==> src/rtl/port_arbiter.sv <==
//==============================================================================
// Module      : port_arbiter
// Description : Round-robin arbiter + 4-beat byte serializer for one outbound
//               router link. Define PORT_ARB_FIXED_PRI_EN for fixed priority.
// Revision    : 1.0 - initial release
//==============================================================================
`default_nettype none

module port_arbiter #(
   parameter int NUM_REQ = 4
) (
   input  logic                   clock,
   input  logic                   reset_n,
   input  logic [NUM_REQ-1:0]     req,
   input  logic [32*NUM_REQ-1:0]  pkt_in,
   output logic [NUM_REQ-1:0]     grant,
   input  logic                   free_outbound,
   output logic                   put_outbound,
   output logic [7:0]             payload_outbound,
   output logic                   busy
);

   localparam int c_PTR_W = $clog2(NUM_REQ);

   localparam logic [0:0] c_ST_IDLE = 1'b0;
   localparam logic [0:0] c_ST_SEND = 1'b1;

   logic [0:0]          r_state;
   logic [1:0]          r_beat;
   logic [31:0]         r_hold;
   logic [NUM_REQ-1:0]  r_grant;

   logic                w_found;
   logic [c_PTR_W-1:0]  w_win;
   logic [31:0]         w_pkt;
   logic [NUM_REQ-1:0]  w_grant;
   logic                w_start;

`ifdef PORT_ARB_FIXED_PRI_EN
   // Lowest-index requester always wins; no rotation state is kept.
   always_comb begin
      w_found = 1'b0;
      w_win   = '0;
      for (int k = NUM_REQ - 1; k >= 0; k--) begin
         if (req[k]) begin
            w_found = 1'b1;
            w_win   = c_PTR_W'(k);
         end
      end
   end
`else
   localparam logic [c_PTR_W:0]   c_NUM  = (c_PTR_W + 1)'(NUM_REQ);
   localparam logic [c_PTR_W-1:0] c_LAST = c_PTR_W'(NUM_REQ - 1);

   logic [c_PTR_W-1:0]    r_ptr;
   logic [2*NUM_REQ-1:0]  w_dbl;
   logic [NUM_REQ-1:0]    w_rot;
   logic [c_PTR_W-1:0]    w_off;
   logic [c_PTR_W:0]      w_sum;
   logic [c_PTR_W:0]      w_wrap;
   logic [c_PTR_W-1:0]    w_ptr_nxt;

   // Rotate req so that bit 0 is the requester at ptr, then find the first set bit.
   always_comb begin
      w_dbl   = {req, req} >> r_ptr;
      w_rot   = w_dbl[NUM_REQ-1:0];
      w_found = 1'b0;
      w_off   = '0;
      for (int k = NUM_REQ - 1; k >= 0; k--) begin
         if (w_rot[k]) begin
            w_found = 1'b1;
            w_off   = c_PTR_W'(k);
         end
      end
      w_sum     = {1'b0, r_ptr} + {1'b0, w_off};
      w_wrap    = (w_sum >= c_NUM) ? (w_sum - c_NUM) : w_sum;
      w_win     = w_wrap[c_PTR_W-1:0];
      w_ptr_nxt = (w_win == c_LAST) ? '0 : (w_win + 1'b1);
   end

   always_ff @(posedge clock or negedge reset_n) begin
      if (!reset_n) begin
         r_ptr <= '0;
      end else if (w_start) begin
         r_ptr <= w_ptr_nxt;
      end
   end
`endif

   // Winner packet and one-hot grant from the selected index.
   always_comb begin
      w_pkt   = '0;
      w_grant = '0;
      for (int k = 0; k < NUM_REQ; k++) begin
         if (w_win == c_PTR_W'(k)) begin
            w_pkt      = pkt_in[32*k +: 32];
            w_grant[k] = 1'b1;
         end
      end
   end

   assign w_start = (r_state == c_ST_IDLE) && free_outbound && w_found;

   always_ff @(posedge clock or negedge reset_n) begin
      if (!reset_n) begin
         r_state <= c_ST_IDLE;
         r_beat  <= 2'd0;
         r_hold  <= '0;
         r_grant <= '0;
      end else begin
         r_grant <= '0;
         case (r_state)
            c_ST_IDLE: begin
               if (w_start) begin
                  r_state <= c_ST_SEND;
                  r_beat  <= 2'd0;
                  r_hold  <= w_pkt;
                  r_grant <= w_grant;
               end
            end
            c_ST_SEND: begin
               r_beat <= r_beat + 2'd1;
               if (r_beat == 2'd3) begin
                  r_state <= c_ST_IDLE;
               end
            end
            default: begin
               r_state <= c_ST_IDLE;
            end
         endcase
      end
   end

   always_comb begin
      payload_outbound = 8'h00;
      if (r_state == c_ST_SEND) begin
         case (r_beat)
            2'd0:    payload_outbound = r_hold[31:24];
            2'd1:    payload_outbound = r_hold[23:16];
            2'd2:    payload_outbound = r_hold[15:8];
            default: payload_outbound = r_hold[7:0];
         endcase
      end
   end

   assign put_outbound = (r_state == c_ST_SEND);
   assign busy         = (r_state == c_ST_SEND);
   assign grant        = r_grant;

endmodule

`default_nettype wire
==> config.mk <==
export PLATFORM = ihp-sg13g2
export DESIGN_NAME = port_arbiter
export DESIGN_NICKNAME = d
export VERILOG_FILES = /design/src/rtl/port_arbiter.sv
export SDC_FILE = /design/constraint.sdc
export NUM_CORES = 1
export LEC_CHECK = 0
export BUFFER_PORTS_ARGS = -buffer_cell sg13g2_buf_2
export CAP_MARGIN = 20
export CORE_MARGIN = 24
export CORE_UTILIZATION = 40
export DETAILED_ROUTE_END_ITERATION = 10
export PLACE_DENSITY_LB_ADDON = 0.1
export SLEW_MARGIN = 20
export SYNTH_ARGS = -nofsm -noshare
export SYNTH_HDL_FRONTEND = slang
export SYNTH_SLANG_ARGS = --single-unit
export TNS_END_PERCENT = 10
==> constraint.sdc <==
create_clock -name clock -period 2.7 [get_ports clock]
set_input_delay 0.54 -clock clock [delete_from_list [all_inputs] [get_ports clock]]
set_output_delay 0.54 -clock clock [all_outputs]
set_load 0.005 [all_outputs]
==> metrics, run 1 <==
status completed; mux share of post-synthesis cell area 6.44%; Syn Nets 417; Core Region 11,800 um2; YS warnings 1; worst-path maximum fanout 8; kind of critical path reg2out; Int Power 1.83 mW; routed length on Metal3 5870 um; required time worst endpoint 2160 ps; initial drt markers 160; worst min path class reg2reg; area of the mapped netlist 5020 um2; Combinational Power Share 39.3%; antenna cells 0; CP Capture Type output port; RR Startpoint r_ptr[1]; Clock Power Share 10.7%; Clock Latency Late Sink 230 ps; VDD IR max 5.62 mV; most frequent cells in the layout buf_2, a22oi_1, buf_1, inv_1, dfrbpq_1; FF-to-FF End r_hold[2]; simple-gate share of the synthesized area 8.35%; via count 2,790; DRC violations left 0; Row Count 28; total gr overflow 0; Critical Path AT 1300 ps; H-tree depth 3; flop-to-flop setup slack 1060 ps; final setup violation count 0; DRT Metal2 WL 8600 um; setup bufs post-CTS 0; part of the Yosys area used for sequential elements 40.0%; final net count 591; Syn Area/Cell 17.8 um2; post_cts resized 0; first-pass GRT wire length 21,600 um; chip height 160 um; Tcrit/Tclk final 68.2%; Worst setup SP type register; largest family of logic cells by synthesized area compound AO/OA/AOI/OAI gates; most common cell after layout, fill and taps aside buf_2; synth unique cells 30; Yosys reg bits 41; all-layer global routing usage 7.62%; Reg power frac 50.0%; die width 160 um; Post-DP HPWL 12,600 um; pwr dens 418 nW/um2; Antenna Nets Post-Route 0; Reg2Reg Depth 8; Tot Pwr 2.60 mW; port bufs 148; Switching Share 29.6%; DR pass1 iterations 4; TNS Setup 0 ps; Slew HR 86.2%; CTS tree built; Hold Vio Cnt, Final 0; DR WL/cell 32.0 um; Detailed Route WL 14,700 um; Mapped Cells 282; crit path to payload_outbound[3]; max capacitance violation total 0; post-synthesis compound-gate area fraction 27.4%; Slew Viols, Final 0; crit path from r_beat[0]; share of post-route cells with drive strength above 1 36.2%; Worst Tran Pin Value 346 ps; TritonCTS buffer count 9; post-synthesis xor/xnor area fraction 0.289%; Root Buffer buf_4; RSZ-0062 raised after global routing no; Area growth syn-to-layout 23.7%; clock skew 5.35 ps; switching pwr 768 uW; Initial Util 42.4%; vias in the first global route 3,026; Pleak 378 nW; antenna violations before repair 0; pins over their fanout limit 0; largest net degree at the start of global routing 9; routability cong. 0.557; Fmax 543 MHz; Ports 149; Vias/cell 6.05; Final min period 1840 ps; clock sinks 41; Max Root-Sink Buffers 2; clk slew on worst S/H paths 40 ps; die area 25,600 um2; Well Taps 0; Post-CTS Hold Buffers 0; Metal4 WL 272 um
worst max-delay path, stage by stage (launching register included):
cell      delay, ps
dfrbpq_1        280
buf_1           310
mux4_1          310
and2_1           80
buf_2            80
layout make-up:
class                   instances  area (um2)
clock buffers                   9         131
clock inverters                 7        38.1
fillers                       743        5620
inverters                      36         196
multi-input cells             171        2130
flip-flops and latches         41        2010
repair buffers                197        1710
registers in the layout, indices dropped and copies added (netlist names):
register  cells
grant         4
busy          1
r_ptr         2
r_beat        2
r_hold       32
layer usage:
metal | part of all wire [%] | track usage, %
Metal2 | 58 | 20.4
Metal3 | 40 | 11.1
Metal4 | 1.8 | 0
Metal5 | 0 | 0
worst min path at each step:
stage / from / to / slack, ps / cells past startpoint
floorplan: r_hold[16] / r_hold[16] / 270 / 2
CTS: r_hold[25] / r_hold[25] / 300 / 2
global route: r_hold[8] / r_hold[8] / 320 / 2
detailed placement: r_hold[9] / r_hold[9] / 290 / 2
global placement: r_hold[7] / r_hold[7] / 280 / 2
finish: r_hold[25] / r_hold[25] / 300 / 2
synth_stat cells:
master / n / area (um2)
a21o_1: 2 / 25.4
a21oi_1: 4 / 36.3
a21oi_2: 1 / 14.5
a221oi_1: 33 / 479
a22oi_1: 68 / 738
and2_1: 9 / 81.6
and3_1: 1 / 12.7
buf_1: 3 / 21.8
buf_2: 3 / 27.2
buf_4: 3 / 43.5
buf_8: 25 / 590
dfrbpq_1: 41 / 2010
inv_1: 36 / 196
mux2_1: 1 / 18.1
mux4_1: 8 / 305
nand2_1: 5 / 36.3
nand2b_1: 7 / 63.5
nand3_1: 1 / 9.07
nand3b_1: 1 / 12.7
nor2_1: 2 / 14.5
nor2_2: 1 / 10.9
nor2b_1: 9 / 81.6
nor2b_2: 1 / 12.7
nor3_1: 2 / 18.1
nor4_2: 1 / 21.8
o21ai_1: 9 / 81.6
or2_1: 2 / 18.1
or2_2: 1 / 10.9
or3_2: 1 / 14.5
xor2_1: 1 / 14.5
cell families (layout without fill, tap and decap cells):
logic type,Yosys count,after routing
AOI/OAI and AO/OA,117,117
buffers and inverters,70,249
and+or+nand+nor,44,44
DFF,41,41
muxes,9,9
xor gates and xnor gates,1,1
per-stage QoR:
step / area [um2] / utilization [%] / instances / hold slack, ps / worst slack [ps]
final: 6210 / 52.5 / 461 / 302 / 858
after floorplan: 5020 / - / 282 / 274 / 1370
after detailed placement: 6040 / 51.1 / 445 / 290 / 719
after CTS: 6210 / 52.5 / 461 / 303 / 833
after global placement: 6040 / 51.1 / 445 / 284 / 685
after global routing: 6210 / 52.5 / 461 / 323 / 762
power groups by stage:
| stage | Combinational (mW) | Sequential, mW | Clock [mW] |
|---|---|---|---|
| after detailed placement | 1.03 | 1.31 | 0 |
| after CTS | 1.03 | 1.30 | 0.282 |
| after global placement | 1.01 | 1.31 | 0 |
| final | 1.02 | 1.30 | 0.279 |
| after floorplan | 0.877 | 1.25 | 0 |
| after global routing | 1.13 | 1.32 | 0.310 |
Power figures use the tool's default switching activity.
==> run 2: changes to the inputs <==
Settings changed: ABC_AREA set to 1.
Clock period 2.7 ns to 1.9 ns, I/O delays scaled along.
==> run 2 against run 1 <==
Via count is 27% higher. Flip-flop and latch count stayed put. Core utilization shrank 2.1 points. Design area grew 22%. Global-route usage is 0.13 points higher. Final cell count grew 42%.
==> metrics, run 2 <==
dpl cell area 7380 um2 (was 6040 um2); Well Taps 0 (unchanged); TNS Setup 0 ps (unchanged); YS warnings 1 (unchanged); most common cell after layout, fill and taps aside buf_2 (unchanged); chip height 172 um (was 160 um); DR WL/cell 26.8 um (was 32.0 um); clock skew 6.87 ps (was 5.35 ps); CP Capture Type register (was output port); Worst setup SP type register (unchanged); worst-path maximum fanout 8 (unchanged); Mapped Cells 465 (was 282); vias in the first global route 3,725 (was 3,026); status completed (unchanged); Critical Path AT 1830 ps (was 1300 ps); clock sinks 41 (unchanged); post-synth top area cell dfrbpq_1 (unchanged); fin area 7550 um2 (was 6210 um2); DRC violations left 0 (unchanged); Worst Tran Pin Value 296 ps (was 346 ps); Area growth syn-to-layout 22.3% (was 23.7%); final setup violation count 0 (unchanged); final net count 786 (was 591); kind of critical path reg2reg (was reg2out); routability cong. 0.566 (was 0.557); Post-CTS Hold Buffers 0 (unchanged); max FFs per register 32 (unchanged); TritonCTS buffer count 9 (unchanged); Vias/cell 5.40 (was 6.05); pins over their fanout limit 0 (unchanged); Initial Util 41.2% (was 42.4%); cells along the critical path inv_4 -> nand3_1 -> nand2_2 -> nand2_1 -> nand2b_1 -> nand2_1 -> nor2_1 -> buf_2 -> buf_1 -> nand3_1 -> nor2_2 -> nor2b_2 (was buf_1 -> mux4_1 -> and2_1 -> buf_2); initial drt markers 180 (was 160); Largest Register r_hold (unchanged); Final min period 1710 ps; slowest CP cell dfrbpq_1 (was buf_1); die area 29,700 um2 (was 25,600 um2); Hold Vio Cnt, Final 0 (unchanged); fillers 956 (was 743); Clock Latency Late Sink 230 ps (about the same); Top FF cell, synth dfrbpq_1 (unchanged); CP peak stage delay 300 ps (was 310 ps); Yosys top cell area share 32.5% (was 40.0%); largest net degree at the start of global routing 9 (unchanged); Syn Nets 600 (was 417); WHS 336 ps (was 302 ps); port bufs 148 (unchanged); Fmax 585 MHz; Max Root-Sink Buffers 2 (unchanged); Syn Area/Cell 13.3 um2 (was 17.8 um2); Detailed Route WL 17,600 um (was 14,700 um); first-pass GRT wire length 25,400 um (was 21,600 um); top cells by count, synth nand2_1, nand3_1, dfrbpq_1, nand2b_1, nor2_2 (was a22oi_1, dfrbpq_1, inv_1, a221oi_1, buf_8); area of the mapped netlist 6170 um2 (was 5020 um2); antenna cells 0 (unchanged); CTS tree built (unchanged); Slew Viols, Final 0 (unchanged); count leader, synth nand2_1 (was a22oi_1); die width 172 um (was 160 um); worst min path class reg2reg (unchanged); max capacitance violation total 0 (unchanged); synth unique cells 22 (was 30); Core Region 15,000 um2 (was 11,800 um2); via count 3,542 (was 2,790); Ports 149 (unchanged); H-tree depth 3 (unchanged); required time worst endpoint 2020 ps (was 2160 ps); RSZ-0062 raised after global routing no (unchanged); top post-synthesis cells by area dfrbpq_1, nand3_1, nand2_1, buf_8, nor2b_2 (was dfrbpq_1, a22oi_1, buf_8, a221oi_1, mux4_1); Antenna Nets Post-Route 0 (unchanged); Row Count 32 (was 28); clk slew on worst S/H paths 40 ps (about the same); flop-to-flop setup slack 190 ps (was 1060 ps); Slew HR 88.2% (was 86.2%); Post-DP HPWL 15,000 um (was 12,600 um); total gr overflow 0 (unchanged); part of the Yosys area used for sequential elements 32.5% (was 40.0%); DR pass1 iterations 4 (unchanged); Yosys reg bits 41 (unchanged); most frequent cells in the layout buf_2, nand2_1, nand3_1, buf_1, dfrbpq_1 (was buf_2, a22oi_1, buf_1, inv_1, dfrbpq_1); share of post-route cells with drive strength above 1 39.2% (was 36.2%); Root Buffer buf_4 (unchanged); all-layer global routing usage 7.76% (was 7.62%); antenna violations before repair 0 (unchanged); Tcrit/Tclk final 90.0%
==> run 2: changes by cell type after synthesis, sizes merged, moves of 8 or more <==
cell,delta
a221oi,-33
a22oi,-52
and2,-9
inv,-26
mux4,-8
nand2,+137
nand2b,+26
nand3,+104
nor2,+38
nor2b,+22
==> run 2: path summary, 6_finish.rpt <==
kind | start | end | depth (start not counted)
worst max-delay path | r_ptr[1] | r_hold[27] | 12
worst min-delay path | r_beat[0] | r_beat[0] | 1
worst max register to register | r_ptr[1] | r_hold[27] | 12
worst min register to register | r_beat[0] | r_beat[0] | 1
max in group asynchronous | reset_n | r_hold[15] | 3
min in group asynchronous | reset_n | r_ptr[0] | 1
==> run 2: per-stage QoR <==
step	cells	utilization, %	setup WS, ps
finish	656	50.4	190
detailed placement	640	49.3	45.1
global placement	640	49.3	77.1
global route	656	50.4	31.8
CTS	656	50.4	110
floorplan	465	-	488
==> run 2: logic make-up (layout without fill, tap and decap cells) <==
| family | count (synthesis) | in the layout | synth area share, % |
|---|---|---|---|
| AO/OA/AOI/OAI | 28 | 28 | 4.57 |
| buffers and inverters | 41 | 232 | 11.1 |
| flip-flops | 41 | 41 | 32.5 |
| AND/OR/NAND/NOR | 355 | 355 | 51.8 |
==> run 2: layer usage <==
metal,global-route usage (%),wire length [um],vias to the layer above
Metal1,-,-,1926
Metal2,19.2,9470,1540
Metal3,12.5,7750,76
Metal4,0.0461,367,0
Metal5,0,0,-
==> run 2: area by class of cell <==
| type | instances | area, um2 | share of cell area (%) |
|---|---|---|---|
| multi-input cells | 383 | 3480 | 46.1 |
| clock inverters | 7 | 38.1 | 0.505 |
| flip-flops and latches | 41 | 2010 | 26.6 |
| inverters | 10 | 79.8 | 1.06 |
| clock buffers | 9 | 131 | 1.73 |
| repair buffers | 206 | 1810 | 23.9 |
==> run 2: critical path, delay by kind of cell, from the launching register on <==
kind                   cells  cell delay (ps)
buffers and inverters      3              450
flip-flops                 1              300
AND/OR/NAND/NOR            9              860
==> run 2: what timing repair did <==
action,4_1_cts,5_1_grt
resized for setup,0,1
setup buffers,0,0
endpoints found under the hold margin,0,0
endpoints found under the setup margin,0,14
Power of run 2 is left out: the tool's default activity adds up to more than one toggle a clock period on the data nets, which glitch-free logic cannot reach.
==> run 3: changes to the inputs <==
Settings changed: GPL_ROUTABILITY_DRIVEN set to 0, GPL_TIMING_DRIVEN set to 0.
==> run 3 against run 2 <==
Final cell count rose by 1.1%. Flip-flop and latch count unchanged. Largest cell class unchanged. Die area stayed put. Count of clock-buffer cells in the layout did not move. Critical endpoint is now r_hold[28]. Highest routed layer unchanged. Sequential share of layout area decreased by 1.4 points.
==> metrics, run 3 (synthesized netlist as in run 2, its figures left out) <==
Top Family by Delay on Critical Path simple AND/OR/NAND/NOR gates (unchanged); most frequent CP cell nand2_2; Initial Util 41.2% (unchanged); Slew HR 87.4% (was 88.2%); first-pass GRT wire length 28,000 um (was 25,400 um); antenna cells 0 (unchanged); RR Startpoint r_ptr[0] (was r_ptr[1]); CP peak stage delay 200 ps (was 300 ps); DR pass1 iterations 6 (was 4); clock sinks 41 (unchanged); status completed (unchanged); routed length on Metal3 8420 um (was 7750 um); Largest Register r_hold (unchanged); vias in the first global route 3,879 (was 3,725); Detailed Route WL 19,300 um (was 17,600 um); most frequent cells in the layout buf_2, nand2_1, nand3_1, dfrbpq_1, nor2_2 (was buf_2, nand2_1, nand3_1, buf_1, dfrbpq_1); Final min period 1750 ps (was 1710 ps); Area growth syn-to-layout 28.9% (was 22.3%); Hold Vio Cnt, Final 0 (unchanged); DR WL/cell 29.1 um (was 26.8 um); Vias/cell 5.56 (was 5.40); Max Root-Sink Buffers 2 (unchanged); buffers plus inverters on the worst setup path 7 (was 3); Worst Hold Launch r_beat[0] (unchanged); initial drt markers 221 (was 180); Slew Viols, Final 0 (unchanged); FF-to-FF End r_hold[28] (was r_hold[27]); Tcrit/Tclk final 92.1% (was 90.0%); Place WS -218 ps (was 45.1 ps); Antenna Nets Post-Route 0 (unchanged); max FFs per register 32 (unchanged); die area 29,700 um2 (unchanged); Core Region 15,000 um2 (unchanged); clk slew on worst S/H paths 50 ps (was 40 ps); slowest CP cell dfrbpq_1 (unchanged); Critical Path AT 1870 ps (was 1830 ps); top layer in use Metal4 (unchanged); Hold Path Stages 1 (unchanged); fillers 924 (was 956); flop-to-flop setup slack 150 ps (was 190 ps); port bufs 148 (unchanged); Reg2Reg Depth 16 (was 12); Post-DP HPWL 16,400 um (was 15,000 um); H-tree depth 3 (unchanged); total gr overflow 0 (unchanged); die width 172 um (unchanged); most common cell after layout, fill and taps aside buf_2 (unchanged); largest net degree at the start of global routing 9 (unchanged); antenna violations before repair 0 (unchanged); DRT Metal2 WL 10,500 um (was 9470 um); all-layer global routing usage 8.63% (was 7.76%); final net count 793 (was 786); share of post-route cells with drive strength above 1 43.0% (was 39.2%); WHS 356 ps (was 336 ps); Worst Tran Pin Value 315 ps (was 296 ps); CP Capture Type register (unchanged); cells along the critical path buf_8 -> inv_8 -> nand2_2 -> nand3_1 -> nand2_2 -> nand2_1 -> nand2b_1 -> nand2_2 -> nor2_2 -> buf_8 -> buf_2 -> inv_4 -> buf_1 -> buf_2 -> nand2b_1 -> nor2b_2 (was inv_4 -> nand3_1 -> nand2_2 -> nand2_1 -> nand2b_1 -> nand2_1 -> nor2_1 -> buf_2 -> buf_1 -> nand3_1 -> nor2_2 -> nor2b_2); setup bufs post-CTS 0 (unchanged); Row Count 32 (unchanged); Hold Path Sink r_beat[0] (unchanged); worst min path class reg2reg (unchanged); DRC violations left 0 (unchanged); final setup violation count 0 (unchanged); Setup WS post-layout 150 ps (was 190 ps); via count 3,683 (was 3,542); Root Buffer buf_4 (unchanged); Core Util, Final 53.1% (was 50.4%); max capacitance violation total 0 (unchanged); chip height 172 um (unchanged); clock skew 5.40 ps (was 6.87 ps); worst-path maximum fanout 8 (unchanged); TritonCTS buffer count 9 (unchanged); Fmax 572 MHz (was 585 MHz); Worst setup SP type register (unchanged); CTS tree built (unchanged); Ports 149 (unchanged); RSZ-0062 raised after global routing yes (was no); pins over their fanout limit 0 (unchanged); Metal4 WL 415 um (was 367 um); Clock Latency Late Sink 230 ps (about the same); Well Taps 0 (unchanged); required time worst endpoint 2020 ps (about the same); kind of critical path reg2reg (unchanged); Post-CTS Hold Buffers 0 (unchanged)
## run 3: cell types whose count changed in the layout (fill, tap and decap cells not counted), sizes merged
cell	change
buf	+7
## run 3: per-layer routing
metal,global-route usage [%],vias to the layer above
Metal5,0,-
Metal4,0.169,0
Metal3,13.8,82
Metal2,21.4,1643
Metal1,-,1958
## run 3: how the worst max path moves through the flow
stage	from	end	slack, ps	cells after the start
CTS	r_ptr[0]	r_hold[25]	50	15
global placement	req[3]	r_hold[29]	220	13
detailed placement	req[3]	r_hold[25]	-220	15
floorplan	req[3]	r_hold[0]	490	12
finish	r_ptr[0]	r_hold[28]	150	16
global route	r_ptr[0]	r_hold[0]	-4	18
## run 3: stage by stage
| step | cells | TNS, ps | instance area (um2) |
|---|---|---|---|
| final | 663 | 0 | 7960 |
| after global routing | 663 | -5.36 | 7960 |
| after CTS | 663 | 0 | 7940 |
| after detailed placement | 647 | -4370 | 7760 |
| after global placement | 613 | 0 | 7520 |
| after floorplan | 465 | 0 | 6170 |
## run 3: repair_timing
action	4_1_cts	5_1_grt
pin swaps	0	1
resized for setup	2	9
setup endpoints to repair	24	25
## run 3: layout make-up
type	instances	area, um2	area share [%]
Clock buffer	9	131	1.64
Multi-Input combinational cell	383	3490	43.9
Sequential cell	41	2010	25.2
Inverter	10	79.8	1.00
Clock inverter	7	38.1	0.479
Timing Repair Buffer	182	1610	20.2
Buffer	31	602	7.57
Power of run 3 is left out for the same reason.
